## config.mk

```make
export PLATFORM = asap7
export DESIGN_NAME = bagging_vote_accum
export DESIGN_NICKNAME = d
export VERILOG_FILES = /design/src/rtl/bagging_pkg.sv /design/src/rtl/bagging_mac.sv /design/src/rtl/bagging_vote_accum.sv
export SDC_FILE = /design/constraint.sdc
export NUM_CORES = 1
export LEC_CHECK = 0
export BUFFER_PORTS_ARGS = -buffer_cell BUFx2_ASAP7_75t_R
export CORE_AREA = 1 1 15 13.8
export CORNER = TC
export CTS_CLUSTER_DIAMETER = 20
export DETAILED_ROUTE_END_ITERATION = 10
export DIE_AREA = 0 0 16 14.8
export SKIP_LAST_GASP = 1
export SYNTH_ARGS = -nofsm -noshare
export SYNTH_HDL_FRONTEND = slang
export SYNTH_HIERARCHICAL = 1
export SYNTH_MINIMUM_KEEP_SIZE = 0
export SYNTH_SLANG_ARGS = --single-unit
```

## constraint.sdc

```tcl
# times in ps, capacitances in fF
create_clock -name clk -period 840 [get_ports clk]
set_input_delay 168 -clock clk [delete_from_list [all_inputs] [get_ports clk]]
set_output_delay 168 -clock clk [all_outputs]
set_load 1 [all_outputs]
```

## src/rtl/bagging_pkg.sv

```systemverilog
// Shared types and vote encodings for the bagging weighted-vote accumulator.
package bagging_pkg;

  typedef enum logic [1:0] {
    IDLE  = 2'd0,
    ACCUM = 2'd1,
    HOLD  = 2'd2
  } vote_state_e;

  localparam logic [1:0] VOTE_POS  = 2'b01;
  localparam logic [1:0] VOTE_ZERO = 2'b00;
  localparam logic [1:0] VOTE_NEG  = 2'b11;
  localparam logic [1:0] VOTE_NEG2 = 2'b10;

endpackage

```

## src/rtl/bagging_mac.sv

```systemverilog
// Combinational signed vote*weight multiply-add into the accumulator.
// BAGGING_VOTE_SAT_EN selects clamping on overflow; otherwise the sum wraps.
module bagging_mac #(
  parameter int W_W   = 9,
  parameter int ACC_W = 12
) (
  input  logic [ACC_W-1:0] acc,
  input  logic [1:0]       vote,
  input  logic [W_W-1:0]   weight,
  output logic [ACC_W-1:0] acc_nxt,
  output logic             sat
);

  logic signed [W_W+1:0] vote_x, weight_x, prod;

  always_comb begin
    vote_x   = {{W_W{vote[1]}}, vote};
    weight_x = {{2{weight[W_W-1]}}, weight};
    prod     = vote_x * weight_x;
  end

`ifdef BAGGING_VOTE_SAT_EN
  logic [ACC_W:0] sum;
  logic           ovf;

  always_comb begin
    sum = {acc[ACC_W-1], acc} + {{(ACC_W-W_W-1){prod[W_W+1]}}, prod};
    // one guard bit: overflow whenever it disagrees with the result sign
    ovf = sum[ACC_W] ^ sum[ACC_W-1];
    sat = ovf;
    if (!ovf)
      acc_nxt = sum[ACC_W-1:0];
    else if (sum[ACC_W])
      acc_nxt = {1'b1, {(ACC_W-1){1'b0}}};
    else
      acc_nxt = {1'b0, {(ACC_W-1){1'b1}}};
  end
`else
  always_comb begin
    sat     = 1'b0;
    acc_nxt = acc + {{(ACC_W-W_W-2){prod[W_W+1]}}, prod};
  end
`endif

endmodule

```

## src/rtl/bagging_vote_accum.sv

```systemverilog
// Weighted-vote accumulator: sums vote*weight per ensemble, emits total + class.
// Optional clamping via BAGGING_VOTE_SAT_EN (default build wraps).
module bagging_vote_accum
  import bagging_pkg::*;
#(
  parameter int                      W_W          = 9,
  parameter int                      ACC_W        = 12,
  parameter int                      MAX_LEARNERS = 8,
  parameter logic signed [ACC_W-1:0] THRESH       = '0
) (
  input  logic                                  clk,
  input  logic                                  rst_n,
  input  logic                                  in_valid,
  output logic                                  in_ready,
  input  logic [1:0]                            in_vote,
  input  logic [W_W-1:0]                        in_weight,
  input  logic                                  in_last,
  output logic                                  out_valid,
  input  logic                                  out_ready,
  output logic [ACC_W-1:0]                      out_sum,
  output logic                                  out_class,
  output logic [$clog2(MAX_LEARNERS+1)-1:0]     out_cnt,
  output logic                                  out_sat,
  output logic                                  out_err
);

  localparam int CNT_W = $clog2(MAX_LEARNERS+1);

  vote_state_e      state_q, state_d;
  logic [ACC_W-1:0] acc_q, acc_base, mac_acc;
  logic [CNT_W-1:0] cnt_q, cnt_base, cnt_nxt;
  logic             sat_q, sat_base, mac_sat;
  logic             accept, pop, guard, fin;

  assign out_valid = (state_q == HOLD);
  assign in_ready  = !out_valid || out_ready;
  assign accept    = in_valid && in_ready;
  assign pop       = out_valid && out_ready;

  // Only ACCUM carries a running total; IDLE and a draining HOLD start from zero.
  assign acc_base = (state_q == ACCUM) ? acc_q : '0;
  assign cnt_base = (state_q == ACCUM) ? cnt_q : '0;
  assign sat_base = (state_q == ACCUM) ? sat_q : 1'b0;
  assign cnt_nxt  = cnt_base + CNT_W'(1);
  assign guard    = (cnt_nxt == CNT_W'(MAX_LEARNERS));
  assign fin      = accept && (in_last || guard);

  bagging_mac #(.W_W(W_W), .ACC_W(ACC_W)) u_mac (
    .acc     (acc_base),
    .vote    (in_vote),
    .weight  (in_weight),
    .acc_nxt (mac_acc),
    .sat     (mac_sat)
  );

  always_comb begin
    state_d = state_q;
    case (state_q)
      IDLE, ACCUM: if (accept) state_d = fin ? HOLD : ACCUM;
      HOLD: begin
        if (accept)         state_d = fin ? HOLD : ACCUM;
        else if (out_ready) state_d = IDLE;
      end
      default: state_d = IDLE;
    endcase
  end

  always_ff @(posedge clk) begin
    if (!rst_n) begin
      state_q   <= IDLE;
      acc_q     <= '0;
      cnt_q     <= '0;
      sat_q     <= 1'b0;
      out_sum   <= '0;
      out_class <= 1'b0;
      out_cnt   <= '0;
      out_sat   <= 1'b0;
      out_err   <= 1'b0;
    end else begin
      state_q <= state_d;
      if (accept) begin
        acc_q <= mac_acc;
        cnt_q <= cnt_nxt;
        sat_q <= sat_base | mac_sat;
      end else if (pop) begin
        acc_q <= '0;
        cnt_q <= '0;
        sat_q <= 1'b0;
      end
      if (fin) begin
        out_sum   <= mac_acc;
        out_class <= !($signed(mac_acc) < THRESH);
        out_cnt   <= cnt_nxt;
        out_sat   <= sat_base | mac_sat;
        // a beat that is both last and the length limit is a normal finish
        out_err   <= guard && !in_last;
      end else if (pop) begin
        out_sum   <= '0;
        out_class <= 1'b0;
        out_cnt   <= '0;
        out_sat   <= 1'b0;
        out_err   <= 1'b0;
      end
    end
  end

endmodule

```

# Yosys cells after proc, flatten, opt, wreduce, memory -nomap -nowiden

Index checks and enable logic that the tools add are counted.

Multiplexer cells: 19
Multipliers: 1
$add $sub $neg: 2
Equal/unequal tests: 5
Magnitude comparators: 1
Reduce and logical (&&, ||, !) cells: 14

Operator list:

| kind                                                                          | number |
|---|---|
| 12-bit two-way mux                                                            | 4 |
| 4-bit two-way mux                                                             | 4 |
| 12-bit adder                                                                  | 1 |
| 12-bit by 1-bit less-than comparator with 1-bit output, second input constant | 1 |
| 2-bit by 9-bit multiplier with 11-bit output                                  | 1 |
| 2-bit two-way mux                                                             | 4 |
| 1-bit two-way mux                                                             | 6 |
| 4-bit by 1-bit adder with 4-bit output, second input constant                 | 1 |
| 4-bit equality test, second input constant                                    | 1 |
| 1-bit logical AND                                                             | 4 |
| 2-bit one-hot mux with 2 select lines                                         | 1 |
| 2-bit nonzero test                                                            | 2 |
| 1-bit logical NOT                                                             | 3 |
| 3-bit by 1-bit != test with 1-bit output, second input constant               | 1 |
| 2-bit by 1-bit equality test with 1-bit output, second input constant         | 1 |
| 2-bit equality test, second input constant                                    | 1 |
| 2-bit logical NOT                                                             | 1 |
| 1-bit logical OR                                                              | 2 |
| 2-bit != test, second input constant                                          | 1 |
| 2-bit AND reduction                                                           | 1 |
| 2-bit OR reduction                                                            | 1 |

Output and inout bits: 21
Register bits: 38
Logic and storage cells: 51
Input port bits: 16

# Longest topological paths before layout

Gate-level depths: netlist of the first run.

Depth after elaboration: 9
Mapped depth: 20
Gate-level depth less buffers: 19

# Modules after synthesis

The synthesis of the first run kept the hierarchy.

By module, submodules not included:

| module             | area each (um^2) | cells each | sequential area each (um^2) | instances |
|---|---|---|---|---|
| bagging_vote_accum | 24.451           | 193        | 11.081                      | 1 |
| bagging_mac        | 18.910           | 177        | 0.000                       | 1 |

# Worst setup path after synthesis of the first run

OpenSTA, ideal clock, no wires.

Path type: input to register
From: input in_vote[0]
To: register acc_q[10]
Data arrival time: 687.9 ps
Path buffers: 2
Setup time: 17.2 ps
Slack: 134.9 ps
Stages: 20
Data required time: 822.8 ps
Cell sequence: BUFx6f -> BUFx2 -> AND2x2 -> FAx1 -> INVx1 -> FAx1 -> INVx1 -> FAx1 -> INVx1 -> FAx1 -> INVx1 -> MAJx2 -> MAJx2 -> MAJx2 -> MAJx2 -> MAJx2 -> MAJx2 -> XNOR2x2 -> AO32x1 -> AND2x2

Word-level cells in the longest chain between the ends: 3

RTL lines:

| element                                      | RTL line                 | source |
|---|---|---|
| start, declared                              | bagging_vote_accum.sv:15 | `input logic [1:0] in_vote,` |
| 2-bit by 9-bit multiplier with 11-bit output | bagging_mac.sv:19        | `prod = vote_x * weight_x;` |
| 12-bit adder                                 | bagging_mac.sv:41        | `acc_nxt = acc + {{(ACC_W-W_W-2){prod[W_W+1]}}, prod};` |
| named net mac_acc[10]                        | bagging_vote_accum.sv:30 | `logic [ACC_W-1:0] acc_q, acc_base, mac_acc;` |
| 12-bit two-way mux                           | bagging_vote_accum.sv:81 | `if (accept) begin` |
| end signal, assigned                         | bagging_vote_accum.sv:82 | `acc_q <= mac_acc;` |
| end, declared                                | bagging_vote_accum.sv:30 |  |

The timed path passes the listed nets, and every way through them passes these cells.
A chain may end at the register's enable or synchronous reset.

# Worst setup path in the final report of the first run

From: input in_vote[1]
To: register acc_q[10]

The elaborated chain is that of the path after synthesis.

==> results by group, run 1 <==
Run status
  – Outcome: completed

Timing
  – Slew Viols, Final: 0
  – Fin. Hold Viols: 0
  – Fmax: between 1000 and 1500 MHz
  – Max_slew headroom: 0.538
  – Final setup vio count: 0
  – Setup TNS: 0 ps
  – Clk_skew: approximately 2.8 ps
  – Fin crit share: 0.840
  – Worst-Margin Slew: 148 ps
  – Crit path time final: about 710 ps
  – Unrepaired setup endpoints after global routing: no
  – Final WS setup: ~130 ps

Detailed routing
  – Drt drc: 0
  – ANT nets after route: 0
  – DR iter-0 viols: 86
  – Pre-Repair DR Iteration Count: 3
  – Via count: approximately 3300
  – Vias per cell: between 6 and 7
  – Final Routed Wirelength: 890 um
  – DR WL/cell: 1.83 um

Clock network
  – Clk Latency, worst-skew pair: roughly 56 ps
  – CTS Sinks: 38
  – Post-CTS setup buffer count: 0
  – Root buf cell: BUFx4
  – CTS H-tree lvls: 2
  – Clock-pin slew on the worst setup and hold paths: approximately 24 ps
  – # hold bufs at CTS: 0
  – PostCTS Resize Cnt: 0
  – TritonCTS buffer count: 5
  – CTS tree: done
  – Buffers from clock root to sink, at most: 2

Synth
  – Synth Net Count: 391
  – Seq/Total Area, Yosys: 0.256
  – FFs w/ async S/R, synth: 0
  – Number of synthesized register bits: 38
  – Commonest cells in the netlist: INVx1 (59), DFFHQNx1 (38), AO32x1 (37), AND2x2 (34), AND3x1 (23)
  – Post-synth top flop: DFFHQNx1
  – Syn. warnings: 33
  – Area contributors post-synth: DFFHQNx1 (26%), AO32x1 (10%), AND2x2 (6.9%)
  – Cell count after synthesis: 370
  – Cell accounting for the most synthesized area: DFFHQNx1
  – Post-Syn Area: between 40 and 50 um2
  – Top cell type's share of synthesized area: 0.256
  – Yosys cell types: 40
  – Syn Area/Cell: ~0.12 um2
  – Count leader, synth: INVx1

Setup path
  – Worst reg2reg endpoint: acc_q[10]
  – Setup CP Type: in2reg
  – Critical path capture point type: flip-flop
  – Delay-heaviest family, CP: adder cells
  – Critical Path Fanout Max: 21
  – Most frequent CP cell: MAJx2
  – Cell at the slowest stage of the critical path: FAx1
  – Worst-case reg-to-reg path depth: 18
  – WP data arrival: 749 ps
  – Critical path buffers and inverters: 6
  – Reg2reg start: state_q[0]
  – Crit-path cells: BUFx2 -> INVx2 -> NOR2x1 -> FAx1 -> INVx1 -> FAx1 -> INVx1 -> FAx1 -> INVx1 -> FAx1 -> INVx1 -> MAJx2 -> MAJx2 -> MAJx2 -> MAJx2 -> MAJx2 -> MAJx2 -> XNOR2x2 -> AO32x1 -> AND2x2
  – CP peak stage delay: 62 ps
  – Crit path depth: 20
  – CP Launch Type: input pin
  – Required @ worst endpoint: between 800 and 900 ps
  – Reg2reg setup slack: between 200 and 300 ps

Cells and area
  – Fraction of layout cells with a size suffix above 1: 0.380
  – Final instance area: 47.5 um2
  – Antenna Cells: 0
  – P&R area growth vs syn: 9.48%
  – Final net count: ~410

Power
  – Pleak: 39.7 nW
  – Cell Pwr Density: between 2000 and 3000 mW/mm2
  – Peak supply drop: just under 0.8 mV

Floorplan
  – Cell Rows: 47
  – Initial core utilization: 0.245
  – Die Area: 237 um2
  – Die Span Y: around 15 um
  – Core Box Area: between 150 and 200 um2
  – DIE WIDTH: ~16 um
  – Top Ports: 37

Placement
  – Port bufs: 36
  – Final GP Congestion: about 0.53
  – Worst slack at placement: between 70 and 80 ps
  – Area after DPL: approximately 47 um2
  – DP HPWL: 662 um

Run
  – Max_cap viols: 0

Global route
  – Pin count of the biggest net entering global routing: 29
  – GRT overflow: 0
  – Number of global-route vias before repair: between 3000 and 4000
  – First-pass GRT wire length: ~1400 um
  – GRT Overall Usage: 0.0456

Hold path
  – Tightest Hold Check Type: reg2reg
  – Worst Hold Path Cells: 2
  – Hold path start: out_cnt[0]
  – Worst hold endpoint: out_cnt[0]
-- worst max path at each step --
stage / startpoint / to / slack [ps]
final: in_vote[1] / acc_q[10] / 134
after global routing: in_vote[1] / acc_q[10] / 116
after CTS: in_vote[1] / acc_q[10] / 138
after detailed placement: in_vote[1] / acc_q[10] / 73
after global placement: in_vote[1] / acc_q[10] / 81
after floorplan: in_vote[0] / acc_q[10] / 135
-- state kept, by name (all words and copies together) (netlist names) --
| name | cells |
|---|---|
| cnt_q | 4 |
| out_sum | 12 |
| acc_q | 12 |
| out_cnt | 4 |
| out_class | 1 |
| out_sat | 1 |
| state_q | 2 |
| sat_q | 1 |
| out_err | 1 |
-- area by class of cell --
cell class,count,area [um2]
fillers,804,129
multi-input cells,246,27.4
flip-flops and latches,38,11.1
inverters,63,2.81
well taps,94,2.74
repair buffers,36,2.62
clock buffers,6,0.627
clock inverters,2,0.146
tie cells,1,0.0437
-- power breakdown --
| part | internal (W) | leakage, nW | switching [W] |
|---|---|---|---|
| clock network | 0.0000139 | 0.887 | 0.0000189 |
| logic | 0.0000184 | 30.4 | 0.0000206 |
| registers | 0.0000574 | 8.45 | 0.00000156 |
| total | 0.0000897 | 39.7 | 0.0000410 |
-- worst min-delay path, cell delays in order (launching register included) --
cell	delay (ps)
DFFHQNx1	50
INVx1	9
AO32x1	20
-- placed cells by master, fill, tap and decap left out, types with 2 or more instances in the layout --
| cell | n |
|---|---|
| AND4x1 | 4 |
| AND2x2 | 34 |
| INVx1 | 59 |
| AOI21x1 | 6 |
| DFFHQNx1 | 38 |
| OR3x1 | 9 |
| OAI21x1 | 2 |
| AO32x1 | 37 |
| XNOR2x2 | 17 |
| AND3x1 | 23 |
| OR4x1 | 3 |
| BUFx2 | 36 |
| OA22x2 | 2 |
| MAJx2 | 8 |
| AO221x1 | 3 |
| NAND2x1 | 21 |
| INVx3 | 2 |
| INVx2 | 4 |
| FAx1 | 5 |
| XOR2x2 | 5 |
| OA211x2 | 11 |
| AND5x1 | 2 |
| AND2x4 | 3 |
| BUFx4 | 5 |
| AO21x1 | 17 |
| OR2x2 | 3 |
| OA21x2 | 13 |
| NOR2x1 | 7 |
-- per-stage QoR --
stage                      util  hold slack, ps   power, W  std cells
after floorplan               -            65.9  0.0000955        370
after global placement    0.264            63.3  0.0000999        478
final                     0.269            63.8   0.000131        486
after global routing      0.269            66.1   0.000135        486
after detailed placement  0.264            63.9   0.000100        478
after CTS                 0.269            64.0   0.000132        486
-- metal layers --
| layer | up-vias | share of wire | global-route usage | wire [um] |
|---|---|---|---|---|
| M1 | 1320 | - | - | - |
| M6 | 0 | 0 | 0 | 0 |
| M7 | - | 0 | 0 | 0 |
| M3 | 135 | 0.46 | 0.0868 | 411 |
| M2 | 1836 | 0.45 | 0.112 | 397 |
| M5 | 0 | 0.022 | 0.0106 | 20 |
| M4 | 21 | 0.067 | 0.0115 | 60 |
-- cell families after synthesis --
family	share of synthesized area
flip-flops	0.256
XOR/XNOR	0.0854
adder cells (fa/ha/maj)	0.0477
other	0.00101
buffers and inverters	0.112
AO/OA/AOI/OAI	0.262
AND/OR/NAND/NOR	0.237
No activity file was read; power rests on OpenSTA's default activity.
==> inputs of run 2 (changes only) <==
==> constraint.sdc (replaced) <==
# times in ps, capacitances in fF
create_clock -name clk -period 620 [get_ports clk]
set_input_delay 124 -clock clk [delete_from_list [all_inputs] [get_ports clk]]
set_output_delay 124 -clock clk [all_outputs]
set_load 1 [all_outputs]
==> run 2 against run 1 <==
Clock skew decreased by 0.29 ps. First-iteration DRC count decreased by 12%. Combinational power grew 46%. Critical path type unchanged. Utilization grew 1.4 points.
==> results by group, run 2 (synthesized netlist as in run 1, its figures left out) <==
Clock network
  – CTS Sinks: 38 (unchanged)
  – Buffers from clock root to sink, at most: 2 (unchanged)
  – TritonCTS buffer count: 5 (unchanged)
  – CTS H-tree lvls: 2 (unchanged)
  – # hold bufs at CTS: 0 (unchanged)
  – Clk Latency, worst-skew pair: 55 ps (about the same)
  – Clock-pin slew on the worst setup and hold paths: 23 ps (-2 ps)
  – PostCTS Resize Cnt: 0 (unchanged)
  – Root buf cell: BUFx4
  – CTS tree: done
  – Post-CTS setup buffer count: 0 (unchanged)

Floorplan
  – DIE WIDTH: 16 um (unchanged)
  – Cell Rows: 47 (unchanged)
  – Top Ports: 37 (unchanged)
  – Core Box Area: 177 um2 (unchanged)
  – Initial core utilization: 0.245 (unchanged)
  – Die Area: 237 um2 (unchanged)
  – Die Span Y: 14.8 um (unchanged)

Global route
  – First-pass GRT wire length: 1440 um (-0.62%)
  – GRT Overall Usage: 0.0448 (-0.000760)
  – Pin count of the biggest net entering global routing: 29 (unchanged)
  – GRT overflow: 0 (unchanged)
  – Number of global-route vias before repair: 3150 (+3.7%)

Setup path
  – WP data arrival: 630 ps (-119 ps)
  – Critical path capture point type: flip-flop
  – Most frequent CP cell: MAJx2
  – CP Launch Type: input pin
  – CP peak stage delay: 58 ps (-5 ps)
  – Setup CP Type: in2reg
  – Critical Path Fanout Max: 3 (-86%)
  – Worst-case reg-to-reg path depth: 18 (unchanged)
  – Cell at the slowest stage of the critical path: FAx1
  – Required @ worst endpoint: 663 ps (-221 ps)
  – Crit-path cells: BUFx2 -> INVx2 -> NOR2x1 -> FAx1 -> INVx1 -> FAx1 -> INVx1 -> FAx1 -> INVx1 -> FAx1 -> INVx1 -> MAJx2 -> MAJx2 -> MAJx2 -> MAJx2 -> MAJx2 -> MAJx2 -> XNOR2x2 -> AO32x1 -> AND2x2

Cells and area
  – Commonest non-fill, non-tap cell in the layout: INVx1
  – Fraction of layout cells with a size suffix above 1: 0.417 (+0.0372)
  – Final instance area: 49.9 um2 (+5.1%)
  – P&R area growth vs syn: 15.1%
  – Antenna Cells: 0 (unchanged)
  – Most frequent cells in the layout: INVx1 (59), DFFHQNx1 (38), AO32x1 (37), BUFx2 (37), AND2x2 (33)
  – Fin util: 0.282 (+0.0138)
  – Final net count: 437 (+6.1%)
  – Finished Layout Cells: 511 (+5.1%)
  – Top flop regs: acc_q (12), out_sum (12)

Placement
  – Area after DPL: 49.0 um2 (+4.9%)
  – Port bufs: 36 (unchanged)
  – Final GP Congestion: 0.535 (+1.2%)
  – DP HPWL: 677 um (+2.2%)
  – Worst slack at placement: -32.6 ps (-106 ps)
  – Inst Count DP: 503 (+5.2%)

Detailed routing
  – DR WL/cell: 1.69 um (-7.8%)
  – Via count: 3370 (+1.8%)
  – Pre-Repair DR Iteration Count: 4 (+1)
  – DR iter-0 viols: 76 (-12%)
  – Vias per cell: 6.59 (-3.2%)
  – ANT nets after route: 0 (unchanged)
  – Drt drc: 0 (unchanged)
  – Final Routed Wirelength: 863 um (-3.0%)

Timing
  – Fmax: 1700 MHz
  – Fin. Hold Viols: 0 (unchanged)
  – Fin crit share: 0.946
  – Max_slew headroom: 0.648 (+0.110)
  – Clk_skew: 2.53 ps (-0.286 ps)
  – Crit path time final: roughly 590 ps
  – Slew Viols, Final: 0 (unchanged)
  – Final setup vio count: 0 (unchanged)
  – Unrepaired setup endpoints after global routing: no
  – Worst-Margin Slew: 113 ps (-35.1 ps)
  – Final WS setup: 33.2 ps (-101 ps)

Run status
  – Outcome: completed

Power
  – Peak supply drop: 0.953 mV (+21%)
  – Cell Pwr Density: 3730 mW/mm2 (+35%)
  – Power, Total: 0.000186 W (+42%)
  – Pleak: 43.6 nW (+9.8%)

Run
  – Max_cap viols: 0 (unchanged)

Hold path
  – Worst Hold Path Cells: 2 (unchanged)
  – Tightest Hold Check Type: reg2reg
## run 2: cell types whose count changed in the layout (fill, tap and decap cells not counted), sizes merged
| cell | change |
|---|---|
| BUF | +27 |
| INV | -2 |
## run 2: worst max-delay path, delay by kind of cell
kind	cells	cell delay, ps
compound gates	1	23
xor+xnor	1	30
fa+ha+maj	10	316
buf+inv	6	99
simple gates	2	35
## run 2: area by class of cell
| type | count | area [um2] |
|---|---|---|
| inverter | 63 | 2.81 |
| timing repair buffer | 61 | 4.87 |
| sequential | 38 | 11.1 |
| tap | 94 | 2.74 |
| fill | 809 | 127 |
| tie | 1 | 0.0437 |
| clock buffer | 8 | 0.904 |
| multi-input combinational | 246 | 27.5 |
## run 2: report_power, final
part	internal (W)	total, W	leakage (nW)	switching [W]
clock	0.0000258	0.0000495	1.11	0.0000237
combinational	0.0000283	0.0000571	34.0	0.0000288
sequential	0.0000779	0.0000796	8.45	0.00000171
total	0.000132	0.000186	43.6	0.0000542
## run 2: through the flow
step	TNS (ps)	hold WS, ps
2_1_floorplan	-50.8	65.9
3_3_place_gp	-67.7	63.5
3_5_place_dp	-84.4	63.7
4_1_cts	0	63.6
5_1_grt	0	66.0
6_report	0	63.7
## run 2: path summary, 6_finish.rpt
check / slack [ps] / to / startpoint
worst max register to register: 72 / acc_q[10] / state_q[0]
worst min register to register: 64 / out_sat / out_sat
worst min-delay path: 64 / out_sat / out_sat
worst max-delay path: 33 / acc_q[10] / in_vote[1]
## run 2: metal layers
metal,up-vias,track usage,wire (um)
M1,1370,-,-
M2,1822,0.106,354
M3,155,0.0869,407
M4,23,0.0124,75
M5,0,0.0111,24
M6,0,0,0
M7,-,0,0
